`src/rtl/xbar_req_dispatcher_if.sv`:
```
// rtl/xbar_req_dispatcher_if.sv - master request, slave issue and sequencer tag-FIFO signals of the dispatcher
interface xbar_req_dispatcher_if #(
  parameter int ADDR_WIDTH = 32,
  parameter int DATA_WIDTH = 32,
  parameter int TAG_WIDTH  = 2
);
  localparam int NSLAVES = 1 << TAG_WIDTH;

  logic                  m_req_i;
  logic                  m_we_i;
  logic [ADDR_WIDTH-1:0] m_addr_bi;
  logic [DATA_WIDTH-1:0] m_wdata_bi;
  logic                  m_ack_o;
  logic [NSLAVES-1:0]    s_req_o;
  logic [NSLAVES-1:0]    s_ack_i;
  logic                  s_we_o;
  logic [ADDR_WIDTH-1:0] s_addr_bo;
  logic [DATA_WIDTH-1:0] s_wdata_bo;
  logic                  tag_fifo_full_i;
  logic                  tag_fifo_wrreq_o;
  logic [TAG_WIDTH-1:0]  tag_fifo_wdata_o;
  logic                  rd_done_i;
  logic [3:0]            outstanding_o;

  // Dispatcher view
  modport slave (
    input  m_req_i, m_we_i, m_addr_bi, m_wdata_bi, s_ack_i, tag_fifo_full_i, rd_done_i,
    output m_ack_o, s_req_o, s_we_o, s_addr_bo, s_wdata_bo,
           tag_fifo_wrreq_o, tag_fifo_wdata_o, outstanding_o
  );

  // Environment view: requesting master, slaves and response sequencer
  modport master (
    output m_req_i, m_we_i, m_addr_bi, m_wdata_bi, s_ack_i, tag_fifo_full_i, rd_done_i,
    input  m_ack_o, s_req_o, s_we_o, s_addr_bo, s_wdata_bo,
           tag_fifo_wrreq_o, tag_fifo_wdata_o, outstanding_o
  );
endinterface

```
`src/rtl/xbar_req_dispatcher.sv`:
```
// rtl/xbar_req_dispatcher.sv - crossbar master request stage: slave decode, req/ack issue, read tag push
module xbar_req_dispatcher #(
  parameter int ADDR_WIDTH      = 32,
  parameter int DATA_WIDTH      = 32,
  parameter int TAG_WIDTH       = 2,
  parameter int MAX_OUTSTANDING = 8
) (
  input  logic                clk_i,
  input  logic                rst_i,
  xbar_req_dispatcher_if.slave bus
);
  localparam int NSLAVES = 1 << TAG_WIDTH;

  typedef enum logic {IDLE, ISSUE} state_t;

  state_t                state_q;
  logic [TAG_WIDTH-1:0]  tag_q;
  logic [NSLAVES-1:0]    s_req_q;
  logic                  s_we_q;
  logic [ADDR_WIDTH-1:0] s_addr_q;
  logic [DATA_WIDTH-1:0] s_wdata_q;
  logic [3:0]            outstanding_q;

  logic [TAG_WIDTH-1:0]  tag_d;
  logic                  rd_room;
  logic                  accept;
  logic                  rd_accept;
  logic                  rd_dec;

  assign tag_d   = bus.m_addr_bi[ADDR_WIDTH-1 -: TAG_WIDTH];
  assign rd_room = !bus.tag_fifo_full_i && (outstanding_q < 4'(MAX_OUTSTANDING));
  // Gated by rst_i so nothing is acknowledged or pushed while reset is held
  assign accept    = rst_i && (state_q == IDLE) && bus.m_req_i && (bus.m_we_i || rd_room);
  assign rd_accept = accept && !bus.m_we_i;
  assign rd_dec    = bus.rd_done_i && (outstanding_q != 4'd0);

  assign bus.m_ack_o          = accept;
  assign bus.tag_fifo_wrreq_o = rd_accept;
  assign bus.tag_fifo_wdata_o = tag_d;
  assign bus.s_req_o          = s_req_q;
  assign bus.s_we_o           = s_we_q;
  assign bus.s_addr_bo        = s_addr_q;
  assign bus.s_wdata_bo       = s_wdata_q;
  assign bus.outstanding_o    = outstanding_q;

  always_ff @(posedge clk_i or negedge rst_i) begin
    if (!rst_i) begin
      state_q       <= IDLE;
      tag_q         <= '0;
      s_req_q       <= '0;
      s_we_q        <= 1'b0;
      s_addr_q      <= '0;
      s_wdata_q     <= '0;
      outstanding_q <= 4'd0;
    end else begin
      case (state_q)
        IDLE: begin
          if (accept) begin
            state_q   <= ISSUE;
            tag_q     <= tag_d;
            s_req_q   <= NSLAVES'(1) << tag_d;
            s_we_q    <= bus.m_we_i;
            s_addr_q  <= bus.m_addr_bi;
            s_wdata_q <= bus.m_wdata_bi;
          end
        end
        ISSUE: begin
          // Only the addressed slave can complete the issue
          if (bus.s_ack_i[tag_q]) begin
            state_q <= IDLE;
            s_req_q <= '0;
          end
        end
        default: state_q <= IDLE;
      endcase

      case ({rd_accept, rd_dec})
        2'b10:   outstanding_q <= outstanding_q + 4'd1;
        2'b01:   outstanding_q <= outstanding_q - 4'd1;
        default: outstanding_q <= outstanding_q;
      endcase
    end
  end
endmodule

```
`src/flat_wrapper.sv`:
```
// flat-port wrapper written by rule: the top's interface ports become plain ports
module xbar_req_dispatcher_flat 
#(
  parameter int ADDR_WIDTH      = 32,
  parameter int DATA_WIDTH      = 32,
  parameter int TAG_WIDTH       = 2,
  parameter int MAX_OUTSTANDING = 8
)
  (clk_i, rst_i, bus_m_req_i, bus_m_we_i, bus_m_addr_bi, bus_m_wdata_bi, bus_s_ack_i, bus_tag_fifo_full_i, bus_rd_done_i, bus_m_ack_o, bus_s_req_o, bus_s_we_o, bus_s_addr_bo, bus_s_wdata_bo, bus_tag_fifo_wrreq_o, bus_tag_fifo_wdata_o, bus_outstanding_o);
  xbar_req_dispatcher_if #(.ADDR_WIDTH(ADDR_WIDTH), .DATA_WIDTH(DATA_WIDTH), .TAG_WIDTH(TAG_WIDTH)) bus_i ();
  input  logic clk_i;
  input  logic rst_i;
  input wire logic [$bits(bus_i.m_req_i)-1:0] bus_m_req_i;
  input wire logic [$bits(bus_i.m_we_i)-1:0] bus_m_we_i;
  input wire logic [$bits(bus_i.m_addr_bi)-1:0] bus_m_addr_bi;
  input wire logic [$bits(bus_i.m_wdata_bi)-1:0] bus_m_wdata_bi;
  input wire logic [$bits(bus_i.s_ack_i)-1:0] bus_s_ack_i;
  input wire logic [$bits(bus_i.tag_fifo_full_i)-1:0] bus_tag_fifo_full_i;
  input wire logic [$bits(bus_i.rd_done_i)-1:0] bus_rd_done_i;
  output wire logic [$bits(bus_i.m_ack_o)-1:0] bus_m_ack_o;
  output wire logic [$bits(bus_i.s_req_o)-1:0] bus_s_req_o;
  output wire logic [$bits(bus_i.s_we_o)-1:0] bus_s_we_o;
  output wire logic [$bits(bus_i.s_addr_bo)-1:0] bus_s_addr_bo;
  output wire logic [$bits(bus_i.s_wdata_bo)-1:0] bus_s_wdata_bo;
  output wire logic [$bits(bus_i.tag_fifo_wrreq_o)-1:0] bus_tag_fifo_wrreq_o;
  output wire logic [$bits(bus_i.tag_fifo_wdata_o)-1:0] bus_tag_fifo_wdata_o;
  output wire logic [$bits(bus_i.outstanding_o)-1:0] bus_outstanding_o;
  assign bus_i.m_req_i = bus_m_req_i;
  assign bus_i.m_we_i = bus_m_we_i;
  assign bus_i.m_addr_bi = bus_m_addr_bi;
  assign bus_i.m_wdata_bi = bus_m_wdata_bi;
  assign bus_i.s_ack_i = bus_s_ack_i;
  assign bus_i.tag_fifo_full_i = bus_tag_fifo_full_i;
  assign bus_i.rd_done_i = bus_rd_done_i;
  assign bus_m_ack_o = bus_i.m_ack_o;
  assign bus_s_req_o = bus_i.s_req_o;
  assign bus_s_we_o = bus_i.s_we_o;
  assign bus_s_addr_bo = bus_i.s_addr_bo;
  assign bus_s_wdata_bo = bus_i.s_wdata_bo;
  assign bus_tag_fifo_wrreq_o = bus_i.tag_fifo_wrreq_o;
  assign bus_tag_fifo_wdata_o = bus_i.tag_fifo_wdata_o;
  assign bus_outstanding_o = bus_i.outstanding_o;
  xbar_req_dispatcher #(.ADDR_WIDTH(ADDR_WIDTH), .DATA_WIDTH(DATA_WIDTH), .TAG_WIDTH(TAG_WIDTH), .MAX_OUTSTANDING(MAX_OUTSTANDING)) u_core (.clk_i(clk_i), .rst_i(rst_i), .bus(bus_i));
endmodule
```
`config.mk`:
```
export PLATFORM = asap7
export DESIGN_NAME = xbar_req_dispatcher_flat
export DESIGN_NICKNAME = d
export VERILOG_FILES = /design/src/rtl/xbar_req_dispatcher_if.sv /design/src/rtl/xbar_req_dispatcher.sv /design/src/flat_wrapper.sv
export SDC_FILE = /design/constraint.sdc
export NUM_CORES = 1
export LEC_CHECK = 0
export ABC_AREA = 1
export BUFFER_PORTS_ARGS = -buffer_cell BUFx2_ASAP7_75t_R
export CORE_MARGIN = 0.5
export CORE_UTILIZATION = 33
export CORNER = TC
export DETAILED_ROUTE_END_ITERATION = 10
export SYNTH_ARGS = -nofsm -noshare
export SYNTH_HDL_FRONTEND = slang
export SYNTH_SLANG_ARGS = --single-unit
```
`constraint.sdc`:
```
# times in ps, capacitances in fF
create_clock -name clk_i -period 811 [get_ports clk_i]
set_clock_uncertainty 15 [all_clocks]
set_input_delay 121.65 -clock clk_i [delete_from_list [all_inputs] [get_ports clk_i]]
set_output_delay 121.65 -clock clk_i [all_outputs]
set_load 1 [all_outputs]
```
# Yosys cells after proc, flatten, opt, wreduce, memory -nomap -nowiden
# Cells that the tools add are included.
[totals]
register_bits = 76
word_cells = 39
[op_classes]
n_addsub = 2
n_lt_le_gt_ge = 2
eq_ne = 4
shift = 1
n_mux = 9
bitwise_logic = 1
n_reduce_logical = 13
[ops]
columns = ["cell", "n"]
rows = [
  ["$pmux W4 S2", 2],
  ["$mux W4", 2],
  ["$logic_and A1 B1 Y1", 6],
  ["$add A4 B1 Y4 const B", 1],
  ["$lt A4 B4 Y1 const B", 1],
  ["$reduce_and A2 Y1", 2],
  ["$reduce_bool A4 Y1", 1],
  ["$shl A1 B2 Y4 const A", 1],
  ["$sub A4 B1 Y4 const B", 1],
  ["$lt A2 B3 Y1 const B", 1],
  ["$mux W1", 3],
  ["$bmux W1 S2", 1],
  ["$eq A2 B1 Y1 const B", 1],
  ["$eq A2 B2 Y1 const B", 1],
  ["$logic_not A1 Y1", 2],
  ["$ne A2 B1 Y1 const B", 1],
  ["$ne A2 B2 Y1 const B", 1],
  ["$pmux W1 S2", 1],
  ["$reduce_bool A2 Y1", 1],
  ["$logic_or A1 B1 Y1", 1],
  ["$not A1 Y1", 1],
]

# Logic depth before layout (Yosys ltp)
# Gate-level depths: netlist of the first run.
[depth]
depth_word = 7
ltp_mapped = 11

# Worst setup path before layout of the first run
# No wires, ideal clock.
[synth_path]
path_type = "input -> register"
start = "in rst_i"
end = "reg u_core.outstanding_q[2], in the netlist u_core.bus.outstanding_o[2]"
t_arrival_ps = 369.6
required_time_ps = 775.0
slack_ps = 405.4
cell_stages = 11
n_path_buf = 0
cell_sequence = "NAND2x1 > NOR2x1 > NAND2x2 > OAI21x1 > INVx1 > FAx1 > INVx1 > AND2x2 > NAND2x1 > AOI21x1 > NOR2x1"
[synth_between]
elab_chain_len = 6
elab_cells_between_ends = 8
classes_between = "eq/ne (2); mux (1); reduce/logical (5)"
[synth_lines]
columns = ["element", "line", "source"]
rows = [
  ["from (decl)", "flat_wrapper.sv:12", "input logic rst_i;"],
  ["$logic_and A1 B1 Y1 (*) (3 in series)", "xbar_req_dispatcher.sv:33", "assign accept = rst_i && (state_q == IDLE) && bus.m_req_i && (bus.m_we_i || rd_room);"],
  ["$logic_and A1 B1 Y1 (*)", "xbar_req_dispatcher.sv:34", "assign rd_accept = accept && !bus.m_we_i;"],
  ["$eq A2 B1 Y1 or $eq A2 B2 Y1 (tied branches)", "xbar_req_dispatcher.sv:77", "case ({rd_accept, rd_dec})"],
  ["$pmux W4 S2 or $reduce_bool A2 Y1 (tied branches)", "-", ""],
  ["to (signal assigned)", "xbar_req_dispatcher.sv:78", "2'b10: outstanding_q <= outstanding_q + 4'd1;"],
  ["to (signal assigned)", "xbar_req_dispatcher.sv:79", "2'b01: outstanding_q <= outstanding_q - 4'd1;"],
  ["to (signal assigned)", "xbar_req_dispatcher.sv:80", "default: outstanding_q <= outstanding_q;"],
  ["to (decl)", "xbar_req_dispatcher.sv:22", "logic [3:0] outstanding_q;"],
]
# Mark *: on every way between the ends. The rest lies on a longest branch, timed or not.
# A chain may end at the register's enable or synchronous reset.

# Worst setup path after layout of the first run
[layout_path]
start = "in rst_i"
end = "out bus_m_ack_o"
[layout_between]
elab_chain_len = 3
[layout_lines]
columns = ["element", "line", "source"]
rows = [
  ["$logic_and A1 B1 Y1 (3 in series)", "xbar_req_dispatcher.sv:33", ""],
  ["to (decl)", "flat_wrapper.sv:20", "output wire logic [$bits(bus_i.m_ack_o)-1:0] bus_m_ack_o;"],
]
# No other way between the ends.

==> results.md, run 1 <==
* Outcome: completed
* Post-synthesis register bit count at between 70 and 80
* Vias in the first global route at 3876
* Postcts setup bufs at 0
* Fill count at around 770
* Tot GR Track Use at 0.0734
* Layout cell share with drive strength beyond 1 at 0.301
* Reg clk slew, reported paths at 21 ps
* Switching Fraction at 0.344
* Min Hold Slack at 54.1 ps
* Via count at 3924
* Synth top area cells: DFFASRHQNx1, AO21x1, AND3x1
* Buffers added on ports at 150
* DRT Pass-1 Iters at 4
* Final Cycle Share at 0.721
* Final #Nets at 653
* Placed Instances at 657
* Slew margin rel. at 0.370
* Commonest non-fill, non-tap cell in the layout: BUFx2
* TritonCTS clock tree: built
* Initial Utilization at 0.338
* RSZ-0062 raised after global routing: false
* Commonest cells after routing, fill and taps aside: BUFx2, INVx1, DFFASRHQNx1, TIEHIx1, AO21x1
* Max cap viols at 0
* Largest net degree at the start of global routing at 73
* Clock Path Buffers at 2
* I/O pin cnt at 151
* Final non-filler cell total at 672
* Hold Fails Final Rpt at 0
* Hold Crit Class: reg2reg
* Yosys cell types at 21
* Sequential share of power at 0.411
* Cell row count at 45
* Yosys synthesis warning count at 1
* WL M2 at 420 µm
* Worst EP required at 674 ps
* Worst slew pin tran at between 200 and 250 ps
* CP Data Arrival Time at 448 ps
* Critical path peak fanout at a little over 70
* Post-DP HPWL at 753 µm
* Worst-Skew Late Latency at roughly 62 ps
* Total Power at a little under 500 µW
* Residual DRC count at 0
* Cell accounting for the most synthesized area: DFFASRHQNx1
* Switching pwr at 166 µW
* M4 Routed Length at ~110 µm
* Routed WL at 1050 µm
* Die Y at 13.4 µm
* PnR worst setup slack at 226 ps
* Root Buffer: BUFx4
* CTS Buf Count at 9
* VDD IR max at 1.31 mV
* Mean Syn Cell Area at 0.140 µm²
* First-pass GRT wire length at 1710 µm
* Comb power frac at 0.439
* Synth Flop Type: DFFASRHQNx1
* Clock sinks at 74
* Post-CTS sizing at 0
* Clock power share at 0.150
* Hold buffer count at cts at 0
* Area delta synth->final at 34.2%
* Total negative slack at 0 ps
* Async SR Flop Fraction at 1.00
* Post-synthesis sequential area ratio at 0.554
* PD cells at 7120 mW/mm²
* Total die area at roughly 180 µm²
* M3 routed WL at 464 µm
* Detail Route Antenna Nets at 0
* Fmax achieved at 1710 MHz
* Via/cell ratio at 5.84
* Slew Limit Fails at 0
* RePlAce Congestion at 0.551
* Final setup fails at 0
* Pre-CTS WS at between 200 and 250 ps
* CP Launch Type: input pin
* H-tree lvl count at 3
* Crit end category: primary output
* Core area at 150 µm²
* Area of the mapped netlist at 50.6 µm²
* Internal at ~320 µW
* DR iter-0 viols at 77
* Grt total ovfl at 0
* DR WL/cell at 1.56 µm
* Post-Synthesis Cells at 361
* P_leak at about 0.043 µW
* Top cell type's share of synthesized area at 0.554
* CP Class: in2out
* Antenna fix cells at 0
* Die W at 13.4 µm
* Min Tclk post-route at 585 ps
## power groups by stage
| stage | clock [µW] | combinational (µW) | sequential [µW] |
|---|---|---|---|
| finish | 72.6 | 213 | 199 |
| global route | 77.7 | 225 | 202 |
| CTS | 74.5 | 214 | 199 |
| detailed placement | 0 | 213 | 202 |
| global placement | 0 | 212 | 202 |
| floorplan | 0 | 135 | 200 |
## critical path: stages
cell,delay [ps]
BUFx2,61
NAND2x1,43
NOR2x1,27
NAND2x2,16
BUFx3,84
INVx1,38
BUFx2,32
## metal layers
| metal | track usage | share of wire | up-vias |
|---|---|---|---|
| M1 | - | - | 1496 |
| M2 | 0.173 | 0.40 | 2071 |
| M3 | 0.133 | 0.44 | 274 |
| M4 | 0.0284 | 0.11 | 83 |
| M5 | 0.0293 | 0.047 | 0 |
| M6 | 0 | 0 | 0 |
| M7 | 0 | 0 | - |
## cells in the mapped netlist, types with 2 or more instances
cell type    count
OR3x1            6
DFFASRHQNx1     74
AOI21x1          4
BUFx2           20
NAND2x1         13
NOR2x1           7
INVx2            2
OAI21x1         10
AO21x1          66
AND3x1          62
AND2x2           2
NAND3x1          7
INVx1           80
## layout make-up
class	count	area, µm²	area share
multi-input cells	183	17.3	0.255
clock buffers	12	1.50	0.0221
inverters	82	3.62	0.0533
well taps	90	2.62	0.0387
clock inverters	3	0.248	0.00365
repair buffers	154	11.3	0.166
flip-flops and latches	74	28.1	0.413
tie cells	74	3.24	0.0477
## state kept, by name, summed over array words and instances (netlist names)
signal	cells
u_core.bus.s_addr_bo	32
u_core.bus.s_req_o	4
u_core.state_q	1
u_core.bus.s_we_o	1
u_core.bus.s_wdata_bo	32
u_core.bus.outstanding_o	4
## through the flow
| step | cell area (µm²) | utilization |
|---|---|---|
| floorplan | 53.8 | - |
| global placement | 66.1 | 0.442 |
| detailed placement | 66.1 | 0.442 |
| CTS | 67.9 | 0.454 |
| global route | 67.9 | 0.454 |
| finish | 67.9 | 0.454 |
## path summary, 6_finish.rpt
check / start / end / slack, ps / depth (start not counted)
max: rst_i / bus_m_ack_o / 226 / 7
min: u_core.bus.s_addr_bo[29]$_DFFE_PN0P_ / u_core.bus.s_addr_bo[29]$_DFFE_PN0P_ / 54 / 2
max reg2reg: u_core.bus.outstanding_o[3]$_DFFE_PN0P_ / u_core.bus.outstanding_o[2]$_DFFE_PN0P_ / 393 / 12
min reg2reg: u_core.bus.s_addr_bo[29]$_DFFE_PN0P_ / u_core.bus.s_addr_bo[29]$_DFFE_PN0P_ / 54 / 2
max in group asynchronous: rst_i / u_core.bus.s_wdata_bo[7]$_DFFE_PN0P_ / 572 / 2
min in group asynchronous: rst_i / u_core.bus.s_addr_bo[6]$_DFFE_PN0P_ / 67 / 1
## kinds of logic (layout without fill, tap and decap cells)
logic type	Yosys count	count (layout)	synth area share
and+or+nand+nor	99	99	0.184
adders and majority gates	1	1	0.00403
xor gates and xnor gates	1	1	0.00346
buffers and inverters	103	251	0.102
DFF	74	74	0.554
other	1	74	0.000865
AOI/OAI and AO/OA	82	82	0.151
Note: power is estimated with default switching activity, not from simulation.
==> run 2, diff against run 1 <==
- clock period: 811 -> 580 ps (I/O delays scaled with it)
==> results.md, run 2 (synthesized netlist as in run 1, its figures left out) <==
* Outcome: completed
* VDD IR max at 1.89 mV
* Residual DRC count at 0
* Slew margin rel. at 0.413
* Crit-path max cell delay at 82 ps
* Layout cell share with drive strength beyond 1 at 0.302
* Commonest non-fill, non-tap cell in the layout: BUFx2
* RSZ-0062 raised after global routing: false
* Commonest cells after routing, fill and taps aside: BUFx2, INVx1, DFFASRHQNx1, TIEHIx1, AO21x1
* Root Buffer: BUFx4
* Via count at 3969
* RePlAce Congestion at roughly 0.55
* Via/cell ratio at 5.90
* Detail Route Antenna Nets at 0
* Final #Nets at 653
* CP max-delay cell: BUFx3
* Clock sinks at between 70 and 80
* Crit path cell chain: INVx2 -> NOR2x1 -> NAND2x2 -> BUFx3 -> INVx1 -> BUFx2
* Final setup fails at 0
* DP Area at 66.2 µm²
* Vias in the first global route at between 3k and 4k
* Hold buffer count at cts at 0
* Cell row count at 45
* FF/Latch Area at 28.1 µm²
* Worst EP required at between 400 and 500 ps
* Buffers added on ports at 150
* Max cap viols at 0
* Initial Utilization at 0.338
* DR iter-0 viols at 92
* Crit end category: primary output
* Total die area at 179 µm²
* Tot GR Track Use at 0.0727
* Die W at roughly 13 µm
* DR WL/cell at 1.57 µm
* Total negative slack at 0 ps
* H-tree lvl count at 3
* CP Data Arrival Time at 360 ps
* Fmax achieved at 2170 MHz
* CP Launch Type: register
* Grt total ovfl at 0
* Hold Fails Final Rpt at 0
* Final Cycle Share at 0.796
* Largest net degree at the start of global routing at 76
* Antenna fix cells at 0
* Hold Crit Class: in2async
* I/O pin cnt at 151
* CP Class: reg2out
* Die Y at approximately 13 µm
* Slew Limit Fails at 0
* Core area at ~150 µm²
* Final instance area at 67.9 µm²
* Area of the multi-input gates at 17.3 µm²
* WP buf/inv at 4
* CTS Buf Count at 9
* Clock Path Buffers at 2
* Worst-Skew Late Latency at 62 ps
* Critical path peak fanout at roughly 70
* Reg clk slew, reported paths at 25 ps
* Post-CTS sizing at 0
* Area delta synth->final at 34.1%
* Post-DP HPWL at roughly 770 µm
* DRT Pass-1 Iters at 4
* First-pass GRT wire length at approximately 1700 µm
* PD cells at 9900 mW/mm²
* Crit path max-delay family: buffers and inverters
* TritonCTS clock tree: built
* Routed WL at 1060 µm
* Worst slew pin tran at between 150 and 200 ps
* Min Tclk post-route at 462 ps
* Fill count at 830
* Postcts setup bufs at 0
* P_leak at between 0.04 and 0.05 µW
[run 2: final cells by class]
class	count	share of cell area
Timing Repair Buffer	154	0.167
Sequential cell	74	0.413
Clock inverter	5	0.00666
Tap cell	90	0.0387
Clock buffer	11	0.0176
Inverter	82	0.0533
Multi-Input combinational cell	183	0.255
Tie cell	74	0.0477
[run 2: path summary, 6_finish.rpt]
| check | startpoint | end | slack [ps] | cells after the start |
|---|---|---|---|---|
| hold / removal | rst_i | u_core.bus.s_wdata_bo[23]$_DFFE_PN0P_ | 33 | 2 |
| setup reg to reg | u_core.bus.outstanding_o[3]$_DFFE_PN0P_ | u_core.bus.outstanding_o[2]$_DFFE_PN0P_ | 218 | 11 |
| hold reg to reg | u_core.bus.s_addr_bo[24]$_DFFE_PN0P_ | u_core.bus.s_addr_bo[24]$_DFFE_PN0P_ | 54 | 2 |
| setup / recovery | u_core.state_q$_DFF_PN0_ | bus_m_ack_o | 118 | 6 |
| min in group clk_i | bus_m_addr_bi[13] | u_core.bus.s_addr_bo[13]$_DFFE_PN0P_ | 38 | 3 |
| max in group asynchronous | rst_i | u_core.bus.s_addr_bo[31]$_DFFE_PN0P_ | 454 | 2 |
[run 2: per-layer routing]
layer / part of all wire / wire (µm) / global-route usage / vias to the layer above
M7: 0 / 0 / 0 / -
M6: 0 / 0 / 0 / 0
M5: 0.059 / 62 / 0.0366 / 2
M4: 0.10 / 108 / 0.0270 / 89
M3: 0.45 / 475 / 0.131 / 279
M2: 0.39 / 411 / 0.166 / 2102
M1: - / - / - / 1497
[run 2: through the flow]
step / utilization / cells / total power [µW] / hold WS (ps) / setup slack, ps
after detailed placement: 0.443 / 657 / 581 / 55.0 / 151
after global placement: 0.443 / 657 / 579 / 55.1 / 153
after global routing: 0.454 / 673 / 700 / 32.7 / 94.1
final: 0.454 / 673 / 672 / 33.5 / 118
after CTS: 0.454 / 673 / 677 / 35.8 / 112
after floorplan: - / 434 / 468 / 50.8 / 209
[run 2: report_power, final]
part | switching (µW) | total (µW) | leakage (µW) | internal (µW)
logic | 155 | 298 | 0.0283 | 143
clock network | 55.0 | 96.1 | 0.00199 | 41.1
registers | 26.7 | 278 | 0.0125 | 251
total | 237 | 672 | 0.0428 | 435
==> run 3, diff against run 2 <==
- clock period: 580 -> 457 ps (I/O delays scaled with it)
==> results.md, run 3 (synthesized netlist as in run 1, its figures left out) <==
* Worst slew pin tran at 210 ps
* Final setup fails at 0
* Slew Limit Fails at 0
* Critical path peak fanout at 72
* CTS Buf Count at 9
* Largest net degree at the start of global routing at 75
* Clock sinks at 74
* WP buf/inv at 4
* Core area at 150 µm²
* CP Class: reg2out
* Cell row count at 45
* P_leak at 0.0431 µW
* RSZ-0062 raised after global routing: false
* Initial Utilization at 0.338
* PD cells at roughly 13000 mW/mm²
* Postcts setup bufs at 0
* CP Data Arrival Time at 315 ps
* CP max-delay cell: DFFASRHQNx1
* Min Tclk post-route at 399 ps
* Outcome: completed
* Commonest non-fill, non-tap cell in the layout: BUFx2
* Final Cycle Share at 0.872
* DRT Pass-1 Iters at 5
* Final #Nets at 653
* Crit end category: primary output
* RePlAce Congestion at 0.546
* Tot GR Track Use at 0.0734
* Fmax achieved at 2510 MHz
* Commonest cells after routing, fill and taps aside: BUFx2, INVx1, DFFASRHQNx1, TIEHIx1, AO21x1
* Area delta synth->final at 34.4%
* Hold buffer count at cts at 0
* Slew margin rel. at 0.343
* Final non-filler cell total at 673
* Total negative slack at 0 ps
* Grt total ovfl at 0
* Crit path cell chain: INVx2 -> NOR2x1 -> NAND2x2 -> BUFx6f -> INVx1 -> BUFx2
* CP Launch Type: register
* Layout cell share with drive strength beyond 1 at 0.302
* Die W at 13.4 µm
* Antenna fix cells at 0
* First-pass GRT wire length at approximately 1700 µm
* H-tree lvl count at 3
* DR WL/cell at roughly 1.5 µm
* Total die area at 179 µm²
* Hold Fails Final Rpt at 0
* Die Y at 13.4 µm
* Worst EP required at 373 ps
* DR iter-0 viols at 109
* Hold Crit Class: in2reg
* Reg clk slew, reported paths at 25 ps
* TritonCTS clock tree: built
* Residual DRC count at 0
* Placed Instances at 657
* Root Buffer: BUFx4
* Max cap viols at 0
* Detail Route Antenna Nets at 0
* Clock Path Buffers at 2
* Post-CTS sizing at 0
* Buffers added on ports at 150
* Via count at 3942
* VDD IR max at between 2 and 3 mV
* Crit path max-delay family: buffers and inverters
* Crit-path max cell delay at approximately 70 ps
* Worst-Skew Late Latency at ~63 ps
* I/O pin cnt at around 150
* Via/cell ratio at 5.86
* Routed WL at 1040 µm
* Post-DP HPWL at 747 µm
* Vias in the first global route at 3783
run 3: cell count changes in the layout (fill, tap and decap cells not counted):
cell,previous run,this run
INVx6,1,0
BUFx6f,1,2
BUFx3,3,2
BUFx8,0,1
INVx5,0,1
BUFx2,151,150
run 3: where the power goes:
part           switching (µW)  internal (µW)  total, µW
sequential               33.4            319        352
combinational             197            181        378
clock                    68.9           57.1        126
run 3: metal layers:
layer / up-vias / global-route usage / wire [µm]
M6: 0 / 0 / 0
M4: 88 / 0.0281 / 103
M7: - / 0 / 0
M2: 2088 / 0.169 / 411
M5: 0 / 0.0340 / 52
M3: 269 / 0.133 / 473
M1: 1497 / - / -
run 3: path summary, 6_finish.rpt:
kind | start | slack (ps) | cells after the start | to
min reg2reg | u_core.bus.s_wdata_bo[6]$_DFFE_PN0P_ | 55 | 2 | u_core.bus.s_wdata_bo[6]$_DFFE_PN0P_
min in group asynchronous | rst_i | 26 | 2 | u_core.bus.s_req_o[0]$_DFFE_PN0P_
max in group asynchronous | rst_i | 356 | 2 | u_core.bus.s_addr_bo[12]$_DFFE_PN0P_
max reg2reg | u_core.bus.outstanding_o[3]$_DFFE_PN0P_ | 96 | 11 | u_core.bus.outstanding_o[2]$_DFFE_PN0P_
max | u_core.state_q$_DFF_PN0_ | 58 | 6 | bus_m_ack_o
min | bus_m_wdata_bi[18] | 19 | 3 | u_core.bus.s_wdata_bo[18]$_DFFE_PN0P_
run 3: cell type report:
class | instances | area, µm²
tie cells | 74 | 3.24
clock inverters | 5 | 0.437
repair buffers | 154 | 11.4
multi-input cells | 183 | 17.3
fillers | 812 | 81.6
inverters | 82 | 3.62
flip-flops and latches | 74 | 28.1
clock buffers | 11 | 1.30
well taps | 90 | 2.62
run 3: stage by stage:
step           utilization  area, µm²  setup WS, ps  hold WS [ps]  total power, µW
2_1_floorplan            -       53.8          91.8          32.4              594
3_3_place_gp         0.443       66.3           105          55.0              735
3_5_place_dp         0.443       66.3          97.6          55.2              737
4_1_cts              0.455       68.0          47.0          16.4              862
5_1_grt              0.455       68.0          31.2          13.9              892
6_report             0.455       68.0          58.3          19.4              856
run 3: tightest hold or removal path: stages:
cell and delay (ps):
BUFx2 15, AND3x1 15, AO21x1 17
